[src/rtl/alu_issue_ctrl.sv]
// rtl/alu_issue_ctrl.sv - ALU front-end: decodes instructions, drives the ALU and issues writebacks.
// One instruction in flight at a time: IDLE accepts, EXEC drives the ALU, WB holds the result.
module alu_issue_ctrl #(
    parameter int XLEN    = 32,
    parameter int RADDR_W = 5
) (
    input  logic               clk,
    input  logic               rst,
    input  logic               in_valid,
    output logic               in_ready,
    input  logic [31:0]        instr,
    input  logic [XLEN-1:0]    rs_data,
    input  logic [XLEN-1:0]    rt_data,
    output logic [3:0]         alu_op,
    output logic [XLEN-1:0]    alu_in_0,
    output logic [XLEN-1:0]    alu_in_1,
    input  logic [XLEN-1:0]    alu_out,
    input  logic               alu_of,
    output logic               wb_valid,
    input  logic               wb_ready,
    output logic               wb_en,
    output logic [RADDR_W-1:0] wb_addr,
    output logic [XLEN-1:0]    wb_data,
    output logic               illegal,
    output logic               ovf_trap,
    output logic               ovf_status,
    input  logic               ovf_clr
);

    localparam logic [3:0] OP_NOP  = 4'd0;
    localparam logic [3:0] OP_AND  = 4'd1;
    localparam logic [3:0] OP_OR   = 4'd2;
    localparam logic [3:0] OP_XOR  = 4'd3;
    localparam logic [3:0] OP_ADDS = 4'd4;
    localparam logic [3:0] OP_ADDU = 4'd5;
    localparam logic [3:0] OP_SUBS = 4'd6;
    localparam logic [3:0] OP_SHRL = 4'd8;
    localparam logic [3:0] OP_SHLL = 4'd9;

    typedef enum logic [1:0] {
        S_IDLE = 2'd0,
        S_EXEC = 2'd1,
        S_WB   = 2'd2
    } state_t;

    state_t state_q, state_d;

    logic [5:0]      opcode;
    logic [3:0]      funct;
    logic [15:0]     imm;
    logic [XLEN-1:0] imm_sext, imm_zext, imm_shamt;

    logic [3:0]      dec_op;
    logic [XLEN-1:0] dec_in_0, dec_in_1;
    logic            dec_ill;

    logic            accept, exec_done, wb_done, captured_of;

    assign opcode    = instr[31:26];
    assign funct     = instr[3:0];
    assign imm       = instr[15:0];
    assign imm_sext  = {{(XLEN-16){imm[15]}}, imm};
    assign imm_zext  = {{(XLEN-16){1'b0}}, imm};
    assign imm_shamt = {{(XLEN-5){1'b0}}, imm[4:0]};

    always_comb begin
        dec_op   = OP_NOP;
        dec_in_0 = '0;
        dec_in_1 = '0;
        dec_ill  = 1'b0;
        case (opcode)
            6'h00: begin
                if (funct >= 4'd1 && funct <= 4'd9) begin
                    dec_op   = funct;
                    dec_in_0 = rs_data;
                    dec_in_1 = rt_data;
                end else begin
                    dec_ill = 1'b1;
                end
            end
            6'h08: begin dec_op = OP_ADDS; dec_in_0 = rs_data; dec_in_1 = imm_sext;  end
            6'h09: begin dec_op = OP_ADDU; dec_in_0 = rs_data; dec_in_1 = imm_sext;  end
            6'h0C: begin dec_op = OP_AND;  dec_in_0 = rs_data; dec_in_1 = imm_zext;  end
            6'h0D: begin dec_op = OP_OR;   dec_in_0 = rs_data; dec_in_1 = imm_zext;  end
            6'h0E: begin dec_op = OP_XOR;  dec_in_0 = rs_data; dec_in_1 = imm_zext;  end
            6'h10: begin dec_op = OP_SHLL; dec_in_0 = rs_data; dec_in_1 = imm_shamt; end
            6'h11: begin dec_op = OP_SHRL; dec_in_0 = rs_data; dec_in_1 = imm_shamt; end
            default: dec_ill = 1'b1;
        endcase
    end

    always_comb begin
        state_d  = state_q;
        in_ready = 1'b0;
        wb_valid = 1'b0;
        case (state_q)
            S_IDLE: begin
                in_ready = 1'b1;
                if (in_valid) state_d = S_EXEC;
            end
            S_EXEC: state_d = S_WB;
            S_WB: begin
                wb_valid = 1'b1;
                if (wb_ready) state_d = S_IDLE;
            end
            default: state_d = S_IDLE;
        endcase
    end

    assign accept      = (state_q == S_IDLE) && in_valid;
    assign exec_done   = (state_q == S_EXEC);
    assign wb_done     = (state_q == S_WB) && wb_ready;
    // Only the signed ops can trap; the ALU may flag overflow for others too.
    assign captured_of = alu_of && (alu_op == OP_ADDS || alu_op == OP_SUBS);

    always_ff @(posedge clk or posedge rst) begin
        if (rst) begin
            state_q    <= S_IDLE;
            alu_op     <= OP_NOP;
            alu_in_0   <= '0;
            alu_in_1   <= '0;
            wb_en      <= 1'b0;
            wb_addr    <= '0;
            wb_data    <= '0;
            illegal    <= 1'b0;
            ovf_trap   <= 1'b0;
            ovf_status <= 1'b0;
        end else begin
            state_q  <= state_d;
            ovf_trap <= 1'b0;
            if (accept) begin
                alu_op   <= dec_op;
                alu_in_0 <= dec_in_0;
                alu_in_1 <= dec_in_1;
                wb_addr  <= instr[21 +: RADDR_W];
                illegal  <= dec_ill;
            end
            if (exec_done) begin
                wb_data  <= alu_out;
                wb_en    <= !illegal && (wb_addr != '0) && !captured_of;
                ovf_trap <= captured_of;
            end
            if (wb_done) wb_en <= 1'b0;
            // A coincident clear loses to a new overflow.
            if (exec_done && captured_of) ovf_status <= 1'b1;
            else if (ovf_clr)             ovf_status <= 1'b0;
        end
    end

endmodule

[config.mk]
export PLATFORM = asap7
export DESIGN_NAME = alu_issue_ctrl
export DESIGN_NICKNAME = d
export VERILOG_FILES = /design/src/rtl/alu_issue_ctrl.sv
export SDC_FILE = /design/constraint.sdc
export NUM_CORES = 1
export LEC_CHECK = 0
export BUFFER_PORTS_ARGS = -buffer_cell BUFx2_ASAP7_75t_R
export CAP_MARGIN = 5
export CORE_MARGIN = 1.2
export CORE_UTILIZATION = 46
export CORNER = BC
export CTS_BUF_LIST = BUFx2_ASAP7_75t_R BUFx4_ASAP7_75t_R BUFx8_ASAP7_75t_R
export CTS_CLUSTER_SIZE = 14
export DETAILED_ROUTE_END_ITERATION = 8
export GPL_TIMING_DRIVEN = 0
export MAX_ROUTING_LAYER = M5
export PLACE_DENSITY = 0.79
export SYNTH_ARGS = -nofsm -noshare
export SYNTH_HDL_FRONTEND = slang
export SYNTH_SLANG_ARGS = --single-unit
[constraint.sdc]
# times in ps, capacitances in fF
create_clock -name clk -period 240 [get_ports clk]
set_input_delay 36 -clock clk [delete_from_list [all_inputs] [get_ports clk]]
set_output_delay 36 -clock clk [all_outputs]
set_load 2 [all_outputs]
==> flow_metrics.env, run 1 <==
export IMPL_drt_vias_per_instance=6.16
export IMPL_comb_power_share_pct=52.4
export IMPL_r2r_cells=7
export IMPL_fp_dieH_um=15.5
export IMPL_start_util_pct=47.5
export IMPL_io_pins=245
export IMPL_r2r_slack_ps=41
export IMPL_wl_per_cell_um=1.92
export IMPL_postSynthCellCount=530
export IMPL_cts_buffer_depth=2
export IMPL_crit_fanout=10
export IMPL_fillers=846
export IMPL_period_share_pct=82.9
export IMPL_reg2reg_to="alu_in_0[17]"
export IMPL_grt_pass1_wl_mm=3.23
export IMPL_detailed_place_hpwl_mm=1.57
export IMPL_syn_area_um2=78.5
export IMPL_total_power_uw=3150
export IMPL_numCtsBuffers=9
export IMPL_crit_path_cell_trace="BUFx4f -> AND2x2 -> NAND2x2 -> INVx2 -> BUFx3 -> BUFx3 -> OAI22x1"
export IMPL_max_stage_delay_ps=43
export IMPL_dr_wl_m4_um=251
export IMPL_ys_seq_area_share_pct=53.6
export IMPL_port_buffers=239
export IMPL_hold_violations=0
export IMPL_drt_iter0_drc=186
export IMPL_finalMaxSlewViolations=0
export IMPL_relSlewSlack_pct=64.8
export IMPL_area_growth_pct=42.9
export IMPL_synth_top_cell_area_share_pct=53.6
export IMPL_clk_pin_slew_ps=22
export IMPL_drv_cap=0
export IMPL_synthArstFlopShare_pct=100
export IMPL_wl_m3_um=980
export IMPL_whs_ps=5.34
export IMPL_finalSetupViolCount=0
export IMPL_yosysTopAreaCell="DFFASRHQNx1"
export IMPL_core_area_um2=165
export IMPL_outcome="complete, no violations"
export IMPL_cp_required_ps=277
export IMPL_cts_resized=0
export IMPL_yosys_register_bits=111
export IMPL_grt_remaining_overflow=0
export IMPL_power_frac_clock_pct=11.4
export IMPL_seqCellArea_um2=42.1
export IMPL_dr_pass1_iters=4
export IMPL_grt_max_degree=52
export IMPL_gp_congestion=0.610
export IMPL_leakage_uw=0.0527
export IMPL_cts_tree="done"
export IMPL_grt_pass1_vias=6404
export IMPL_power_density_nw_per_um2=28100
export IMPL_fin_cells=1080
export IMPL_worst_pin_slew_ps=113
export IMPL_cts_setup_buffers=0
export IMPL_crit_top_cell="BUFx3"
export IMPL_fin_skew_ps=3.12
export IMPL_p_sw_uw=1210
export IMPL_avgSynthCellArea_um2=0.148
export IMPL_p_int_uw=1950
export IMPL_ys_warn_count=1
export IMPL_htree_levels=3
export IMPL_path_class="flop to flop"
export IMPL_hold_class="input port to async pin"
export IMPL_die_area_um2=239
export IMPL_diodes=0
export IMPL_crit_path_top_delay_cell="DFFASRHQNx1"
export IMPL_fin_nets=1115
export IMPL_dr_max_layer_used="M5"
export IMPL_max_freq_ghz=5.02
export IMPL_grt_total_usage_pct=13.5
export IMPL_placed_cells=975
export IMPL_rows=47
export IMPL_synthDistinctLibCells=31
export IMPL_drive_above_1_share_pct=47.4
export IMPL_final_core_util_pct=67.9
export IMPL_tns_ps=0
export IMPL_drc_errors=0
export IMPL_synth_top_flop_cell="DFFASRHQNx1"
export IMPL_endpoint_kind="flop"
export IMPL_ant_nets=0
export IMPL_rsz0062_at_grt="no"
export IMPL_cts_sinks=111
export IMPL_via_count=6656
export IMPL_seq_power_share_pct=36.2
export IMPL_finalCriticalPeriod_ps=199
export IMPL_m2Wirelength_um=707
export IMPL_drt_wl_total_mm=2.07
export IMPL_insertion_delay_ps=49
export IMPL_worst_endpoint_arrival_ps=236
export IMPL_die_w_um=15.5
export IMPL_worstReg2RegStart="state_q[1]"
export IMPL_switching_share_pct=38.3
export IMPL_start_kind="flop"
export IMPL_ir_worst_vdd_v=0.00717
export IMPL_synth_area_leaders="DFFASRHQNx1, OA21x2, INVx1"
export IMPL_postCtsHoldBufs=89
export IMPL_clockRootBuffer="BUFx4"
export IMPL_multi_input_area_um2=28.2
[state kept, by name, indices dropped and copies added, names as in the netlist]
| signal | cells |
|---|---|
| wb_addr | 5 |
| alu_in_0 | 32 |
| alu_op | 4 |
| wb_data | 32 |
| wb_en | 1 |
| illegal | 1 |
| ovf_trap | 1 |
| alu_in_1 | 32 |
| ovf_status | 1 |
| state_q | 2 |
[routing by layer]
metal | up-vias | GRT usage [%]
M3 | 534 | 20.4
M7 | - | -
M5 | 0 | 4.60
M6 | 0 | -
M2 | 3479 | 22.3
M4 | 144 | 3.91
M1 | 2499 | -
[per-stage QoR]
| stage | area (um2) | setup slack [ps] |
|---|---|---|
| 2_1_floorplan | 83.3 | 61.2 |
| 3_3_place_gp | 104 | 39.3 |
| 3_5_place_dp | 104 | 40.1 |
| 4_1_cts | 112 | 41.4 |
| 5_1_grt | 112 | 34.1 |
| 6_report | 112 | 41.0 |
[Yosys cell counts (2+ instances only)]
library cell  number
BUFx6f             3
AND2x2            14
INVx1            118
NOR2x1             5
AO21x1            44
NAND2x1           52
DFFASRHQNx1      111
AO22x1             5
BUFx3              4
OAI22x1           32
AO32x1            13
AND4x1             2
OR2x2             18
AO221x1            2
AOI22x1           16
OAI21x1            2
BUFx4f             7
OA21x2            51
BUFx2             19
[power groups by stage]
stage / registers (uW) / logic [uW] / clock network [uW]
2_1_floorplan: 1150 / 1150 / 0
3_3_place_gp: 1160 / 1600 / 0
3_5_place_dp: 1160 / 1620 / 0
4_1_cts: 1140 / 1660 / 364
5_1_grt: 1150 / 1730 / 381
6_report: 1140 / 1650 / 358
[logic make-up (layout without fill, tap and decap cells)]
family	Yosys count	in the layout	synth area share (%)
other	1	111	0.0557
and+or+nand+nor	99	99	11.6
AOI/OAI and AO/OA	166	166	24.1
DFF	111	111	53.6
buffers and inverters	152	498	10.5
xor gates and xnor gates	1	1	0.204
[critical path: cells and delay by family, from the launching register on]
kind / cells / cell delay (ps)
AOI/OAI and AO/OA: 1 / 13
buffers and inverters: 4 / 88
DFF: 1 / 43
and+or+nand+nor: 2 / 35
[how the worst max path moves through the flow]
stage	start	end	cells after the start
floorplan	state_q[1]	alu_in_1[5]	6
global placement	instr[3]	alu_in_0[20]	6
detailed placement	instr[3]	alu_in_0[4]	6
CTS	state_q[1]	alu_in_0[10]	7
global route	state_q[1]	alu_in_0[9]	7
finish	state_q[1]	alu_in_0[17]	7
[final cells by class]
type	instances	share of cell area [%]
flip-flops and latches	111	37.5
multi-input cells	266	25.1
repair buffers	330	21.9
inverters	119	4.68
tie cells	111	4.33
plain buffers	33	2.66
well taps	94	2.44
clock buffers	11	1.04
clock inverters	5	0.351
[placed cells by master (no fill, tap or decap), types with 2 or more instances in the layout]
cell         synthesis  final
INVx3                0      3
TIEHIx1              1    111
NOR2x1               5      5
AO221x1              2      2
BUFx3                4      4
NAND2x1             52     52
INVx1              118    117
OAI21x1              2      2
AO32x1              13     13
DFFASRHQNx1        111    111
AO22x1               5      5
BUFx4f               7      7
AND4x1               2      2
BUFx4                0      9
AND2x2              14     14
OR2x2               18     18
OAI22x1             32     32
AOI22x1             16     16
OA21x2              51     51
INVx2                1      2
AO21x1              44     44
BUFx6f               3      3
BUFx2               19    348
BUFx16f              0      2
(Power assumes the default switching activity.)
==> run 2: changes to the inputs <==
--- a/config.mk
+++ b/config.mk
@@ -5,17 +5,18 @@
 export SDC_FILE = /design/constraint.sdc
 export NUM_CORES = 1
 export LEC_CHECK = 0
+export ABC_AREA = 1
 export BUFFER_PORTS_ARGS = -buffer_cell BUFx2_ASAP7_75t_R
 export CAP_MARGIN = 5
 export CORE_MARGIN = 1.2
-export CORE_UTILIZATION = 46
+export CORE_UTILIZATION = 47
 export CORNER = BC
 export CTS_BUF_LIST = BUFx2_ASAP7_75t_R BUFx4_ASAP7_75t_R BUFx8_ASAP7_75t_R
 export CTS_CLUSTER_SIZE = 14
 export DETAILED_ROUTE_END_ITERATION = 8
 export GPL_TIMING_DRIVEN = 0
 export MAX_ROUTING_LAYER = M5
-export PLACE_DENSITY = 0.79
+export PLACE_DENSITY = 0.8
 export SYNTH_ARGS = -nofsm -noshare
 export SYNTH_HDL_FRONTEND = slang
 export SYNTH_SLANG_ARGS = --single-unit
==> constraint.sdc (replaced) <==
# times in ps, capacitances in fF
create_clock -name clk -period 160 [get_ports clk]
set_input_delay 24 -clock clk [delete_from_list [all_inputs] [get_ports clk]]
set_output_delay 24 -clock clk [all_outputs]
set_load 2 [all_outputs]
==> run 2 against run 1 <==
Net effect: the flow now finishes with violations (setup timing); clock skew grew 0.63 ps; critical path depth decreased by 1; synthesized area up 3.2%; combinational power increased by 65%; sequential power grew 57%; maximum frequency increased by 17%; core utilization increased by 8.5 points; global-route usage is 1.7 points higher; synthesized cell count rose by 12%; die area up 0.83%; first-iteration DRC count is 43% lower; critical endpoint is now alu_in_0[23]; highest routed layer unchanged.
==> flow_metrics.env, run 2 <==
export IMPL_final_area_um2=129
export IMPL_gp_congestion=0.589
export IMPL_placed_cells=1039
export IMPL_ys_seq_area_share_pct=51.9
export IMPL_crit_fanout=10
export IMPL_total_power_uw=5080
export IMPL_postSynthCellCount=593
export IMPL_fp_dieH_um=15.5
export IMPL_worst_endpoint_arrival_ps=206
export IMPL_numCtsBuffers=9
export IMPL_period_share_pct=106
export IMPL_ir_worst_vdd_v=0.0117
export IMPL_drt_iter0_drc=106
export IMPL_power_density_nw_per_um2=39300
export IMPL_htree_levels=3
export IMPL_yosysTopAreaCell="DFFASRHQNx1"
export IMPL_finalCriticalPeriod_ps=169
export IMPL_synth_area_leaders="DFFASRHQNx1, INVx1, NAND2x1"
export IMPL_clockRootBuffer="BUFx4"
export IMPL_yosys_register_bits=111
export IMPL_cts_tree="done"
export IMPL_core_area_um2=169
export IMPL_fin_skew_ps=3.75
export IMPL_wl_per_cell_um=1.83
export IMPL_drt_wl_total_mm=2.38
export IMPL_syn_area_um2=81.0
export IMPL_violations="setup timing"
export IMPL_finalSetupViolCount=69
export IMPL_hold_class="input port to flop"
export IMPL_die_w_um=15.5
export IMPL_finalMaxSlewViolations=0
export IMPL_grt_pass1_wl_mm=3.65
export IMPL_drt_vias_per_instance=5.75
export IMPL_max_freq_ghz=5.90
export IMPL_area_growth_pct=59.8
export IMPL_port_buffers=238
export IMPL_start_util_pct=47.8
export IMPL_cts_buffer_depth=2
export IMPL_avgSynthCellArea_um2=0.137
export IMPL_ys_warn_count=1
export IMPL_tns_ps=-348
export IMPL_final_common_cell="BUFx2"
export IMPL_outcome="finished with violations"
export IMPL_drv_cap=0
export IMPL_synth_top_cell_area_share_pct=51.9
export IMPL_fillers=747
export IMPL_diodes=0
export IMPL_dr_pass1_iters=4
export IMPL_hold_violations=0
export IMPL_detailed_place_hpwl_mm=1.52
export IMPL_grt_max_degree=53
export IMPL_drc_errors=0
export IMPL_drive_above_1_share_pct=48.0
export IMPL_grt_pass1_vias=7314
export IMPL_cts_sinks=111
export IMPL_fin_cells=1304
export IMPL_rows=48
export IMPL_clk_pin_slew_ps=25
export IMPL_top_regs="alu_in_0: 32 flops, alu_in_1: 32 flops, wb_data: 32 flops"
export IMPL_synthDistinctLibCells=27
export IMPL_start_kind="flop"
export IMPL_endpoint_kind="flop"
export IMPL_place_area_um2=107
export IMPL_relSlewSlack_pct=71.8
export IMPL_insertion_delay_ps=51
export IMPL_grt_remaining_overflow=0
export IMPL_leakage_uw=0.0656
export IMPL_synth_commonest_cells="INVx1, DFFASRHQNx1, NAND2x1"
export IMPL_layout_setup_ws_ps=-9.41
export IMPL_path_class="flop to flop"
export IMPL_ant_nets=0
export IMPL_via_count=7499
export IMPL_die_area_um2=241
export IMPL_io_pins=245
export IMPL_synthArstFlopShare_pct=100
export IMPL_synth_top_flop_cell="DFFASRHQNx1"
export IMPL_post_place_ws_ps=-26.5
export IMPL_grt_total_usage_pct=15.3
export IMPL_fin_nets=1337
export IMPL_yosysMostFrequentCell="INVx1"
export IMPL_worst_pin_slew_ps=90.2
export IMPL_final_cell_mix="BUFx2, INVx1, DFFASRHQNx1, TIEHIx1, NAND2x1"
export IMPL_rsz0062_at_grt="yes"
export IMPL_cp_required_ps=197
-- run 2: cell types whose count changed after synthesis, sizes merged, moves of 17 or more --
cell   previous run  this run
AOI21             0        51
OA21             51         2
INV             119       154
NOR2              5        38
OAI21             2        35
OAI22            32         0
AND2             14        39
NAND2            53        77
OR2              18         1
-- run 2: cell families (layout without fill, tap and decap cells) --
family,after synthesis,count (layout),share of synthesized area [%]
buffers and inverters,180,685,11.0
other,1,111,0.0540
AOI/OAI and AO/OA,132,132,17.8
DFF,111,111,51.9
and+or+nand+nor,169,169,19.2
-- run 2: layout make-up --
type / instances / area, um2 / share of cell area, %
Tap cell: 96 / 2.80 / 2.16
Multi-Input combinational cell: 301 / 30.5 / 23.5
Sequential cell: 111 / 42.1 / 32.5
Clock buffer: 10 / 1.09 / 0.845
Clock inverter: 6 / 0.744 / 0.574
Buffer: 25 / 3.47 / 2.68
Timing Repair Buffer: 490 / 37.1 / 28.7
Tie cell: 111 / 4.86 / 3.75
Inverter: 154 / 6.82 / 5.27
-- run 2: report_power, final --
| part | leakage [uW] | switching [uW] | internal, uW | total [uW] |
|---|---|---|---|---|
| Combinational | 0.0520 | 1350 | 1380 | 2730 |
| Sequential | 0.0124 | 268 | 1520 | 1790 |
| Clock | 0.00123 | 373 | 190 | 564 |
-- run 2: metal layers --
metal,share of wire (%),GRT usage (%),routed length [um],up-vias
M1,-,-,-,2863
M3,49,23.8,1160,597
M7,0,-,0,-
M4,14,5.19,339,125
M2,32,24.6,763,3914
M6,0,-,0,0
M5,4.8,4.09,114,0
-- run 2: per-stage QoR --
stage	util (%)	hold WS [ps]
3_5_place_dp	63.1	31.7
6_report	76.4	1.89
2_1_floorplan	-	19.6
3_3_place_gp	62.7	31.7
5_1_grt	76.4	0.0826
4_1_cts	74.1	-15.4
-- run 2: timing repair --
item | 4_1_cts | 5_1_grt
hold buffers | 214 | 20
endpoints found under the hold margin | 120 | 10
gates cloned | 0 | 5
pin swaps | 4 | 7
gates resized for setup | 24 | 34
setup buffers | 8 | 3
setup endpoints to repair | 105 | 105
-- run 2: worst paths after layout --
kind / end / slack [ps] / from / cells past startpoint
setup / recovery: alu_in_0[23] / -9 / state_q[0] / 6
hold / removal: wb_addr[3] / 2 / in_valid / 3
setup reg to reg: alu_in_0[23] / -9 / state_q[0] / 6
hold reg to reg: alu_op[1] / 41 / alu_op[1] / 1
max in group asynchronous: alu_in_0[31] / 94 / rst / 5
min in group asynchronous: wb_data[16] / 4 / rst / 4
-- run 2: worst max-delay path, cell delays in order (launching register included) --
cell and delay (ps):
DFFASRHQNx1 51, AND2x4 21, NAND2x2 14, INVx4 11, OAI21x1 19, BUFx6f 24, OAI21x1 11
==> run 3: changes to the inputs <==
--- a/config.mk
+++ b/config.mk
@@ -20,3 +20,4 @@
 export SYNTH_ARGS = -nofsm -noshare
 export SYNTH_HDL_FRONTEND = slang
 export SYNTH_SLANG_ARGS = --single-unit
+export TNS_END_PERCENT = 50
==> run 3 against run 2 <==
Net effect: clock power is 0.9% lower; power is 3.5% lower; the run still ends with setup timing unresolved; via count shrank 1.5%; final area decreased by 1.9%; clock skew shrank 0.68 ps; worst hold slack better by 1.8 ps.
==> flow_metrics.env, run 3 (same netlist as run 2, synthesis figures left out) <==
export IMPL_detailed_place_hpwl_mm=1.50
export IMPL_hold_end="wb_addr[0]"
export IMPL_die_area_um2=241
export IMPL_dr_pass1_iters=5
export IMPL_finalSetupViolCount=52
export IMPL_hold_depth=3
export IMPL_max_stage_delay_ps=47
export IMPL_start_util_pct=47.8
export IMPL_path_class="flop to flop"
export IMPL_fin_skew_ps=3.06
export IMPL_ant_nets=0
export IMPL_rows=48
export IMPL_die_w_um=15.5
export IMPL_drv_cap=0
export IMPL_insertion_delay_ps=49
export IMPL_fin_nets=1330
export IMPL_hold_class="input port to flop"
export IMPL_clockRootBuffer="BUFx4"
export IMPL_fillers=784
export IMPL_grt_pass1_wl_mm=3.54
export IMPL_period_share_pct=105
export IMPL_crit_path_top_delay_cell="DFFASRHQNx1"
export IMPL_final_common_cell="BUFx2"
export IMPL_numCtsBuffers=9
export IMPL_r2r_slack_ps=-8
export IMPL_clk_pin_slew_ps=21
export IMPL_outcome="finished with violations"
export IMPL_cts_buffer_depth=2
export IMPL_grt_pass1_vias=7267
export IMPL_reg2reg_to="alu_in_0[22]"
export IMPL_crit_top_cell="OAI21x1"
export IMPL_wl_per_cell_um=1.73
export IMPL_hold_violations=0
export IMPL_violations="setup timing"
export IMPL_worst_endpoint_arrival_ps=205
export IMPL_place_area_um2=106
export IMPL_top_regs="alu_in_0: 32 flops, alu_in_1: 32 flops, wb_data: 32 flops"
export IMPL_core_area_um2=169
export IMPL_crit_buf_inv=2
export IMPL_grt_total_usage_pct=14.7
export IMPL_cts_sinks=111
export IMPL_gp_congestion=0.610
export IMPL_via_count=7388
export IMPL_drt_wl_total_mm=2.25
export IMPL_r2r_cells=6
export IMPL_diodes=0
export IMPL_final_cell_mix="BUFx2, INVx1, DFFASRHQNx1, TIEHIx1, NAND2x1"
export IMPL_holdCritStartpoint="in_valid"
export IMPL_drt_vias_per_instance=5.70
export IMPL_io_pins=245
export IMPL_max_freq_ghz=5.95
export IMPL_grt_max_degree=61
export IMPL_power_density_nw_per_um2=38600
export IMPL_drive_above_1_share_pct=47.7
export IMPL_endpoint_kind="flop"
export IMPL_crit_path_cell_trace="AND2x4 -> NAND2x2 -> INVx4 -> OAI21x1 -> BUFx6f -> OAI21x1"
export IMPL_final_area_um2=127
export IMPL_area_growth_pct=56.8
export IMPL_fp_dieH_um=15.5
export IMPL_cp_top_family="flip-flops"
export IMPL_drt_iter0_drc=103
export IMPL_cts_tree="done"
export IMPL_start_kind="flop"
export IMPL_relSlewSlack_pct=54.5
export IMPL_cp_required_ps=197
export IMPL_worstReg2RegStart="state_q[1]"
export IMPL_tns_ps=-204
export IMPL_worst_pin_slew_ps=146
export IMPL_port_buffers=238
export IMPL_leakage_uw=0.0625
export IMPL_rsz0062_at_grt="yes"
export IMPL_finalMaxSlewViolations=0
export IMPL_htree_levels=3
export IMPL_ir_worst_vdd_v=0.0102
export IMPL_layout_setup_ws_ps=-7.95
export IMPL_finalCriticalPeriod_ps=168
export IMPL_crit_fanout=10
export IMPL_grt_remaining_overflow=0
export IMPL_drc_errors=0
[run 3: cell count changes in the layout (fill, tap and decap cells not counted), sizes merged]
cell	delta
BUF	-2
INV	-5
CKINVDC	-1
[run 3: final cells by class]
class	count	area, um2	area share [%]
Clock buffer	15	1.66	1.31
Tie cell	111	4.86	3.82
Inverter	154	6.82	5.37
Sequential cell	111	42.1	33.1
Tap cell	96	2.80	2.20
Buffer	25	2.74	2.16
Timing Repair Buffer	483	36.0	28.4
Multi-Input combinational cell	301	30.0	23.6
[run 3: how the worst max path moves through the flow]
| stage | from | to | cells after the start |
|---|---|---|---|
| floorplan | state_q[0] | alu_in_1[16] | 7 |
| global placement | state_q[0] | alu_in_1[23] | 7 |
| detailed placement | state_q[0] | alu_in_1[19] | 7 |
| CTS | state_q[0] | wb_valid | 3 |
| global route | state_q[1] | alu_in_0[7] | 6 |
| finish | state_q[1] | alu_in_0[22] | 6 |
[run 3: repair_timing]
action / in CTS / in global routing
gates cloned: 2 / 0
endpoints found under the setup margin: 104 / 100
resized for setup: 36 / 6
endpoints found under the hold margin: 109 / 17
pin swaps: 3 / 1
hold buffers: 214 / 19
setup buffers: 8 / 1
[run 3: power by group]
group	leakage [uW]	switching [uW]	internal, uW
sequential	0.0124	257	1520
clock	0.00127	316	243
combinational	0.0489	1310	1260
total	0.0625	1890	3020
[run 3: stage by stage]
stage               utilization, %  hold slack (ps)  setup slack [ps]  std cells  power (uW)
finish                        75.0             3.68             -7.95       1296        4910
global route                  75.0            0.761             -14.0       1296        5080
CTS                           74.0            -14.4             -8.78       1276        4870
detailed placement            62.8             32.6             -38.4       1038        4100
global placement              62.6             32.1             -37.4       1037        4070
floorplan                        -             19.6             -18.2        703        3370
[run 3: tightest hold or removal path: stages]
cell and delay, ps:
BUFx2 16, AND3x1 14, AO21x1 12
[run 3: metal layers]
metal | wire length [um] | part of all wire, % | GRT usage [%]
M7 | 0 | 0 | -
M6 | 0 | 0 | -
M5 | 156 | 6.9 | 4.78
M4 | 281 | 13 | 4.41
M3 | 1100 | 49 | 22.9
M2 | 706 | 31 | 23.2
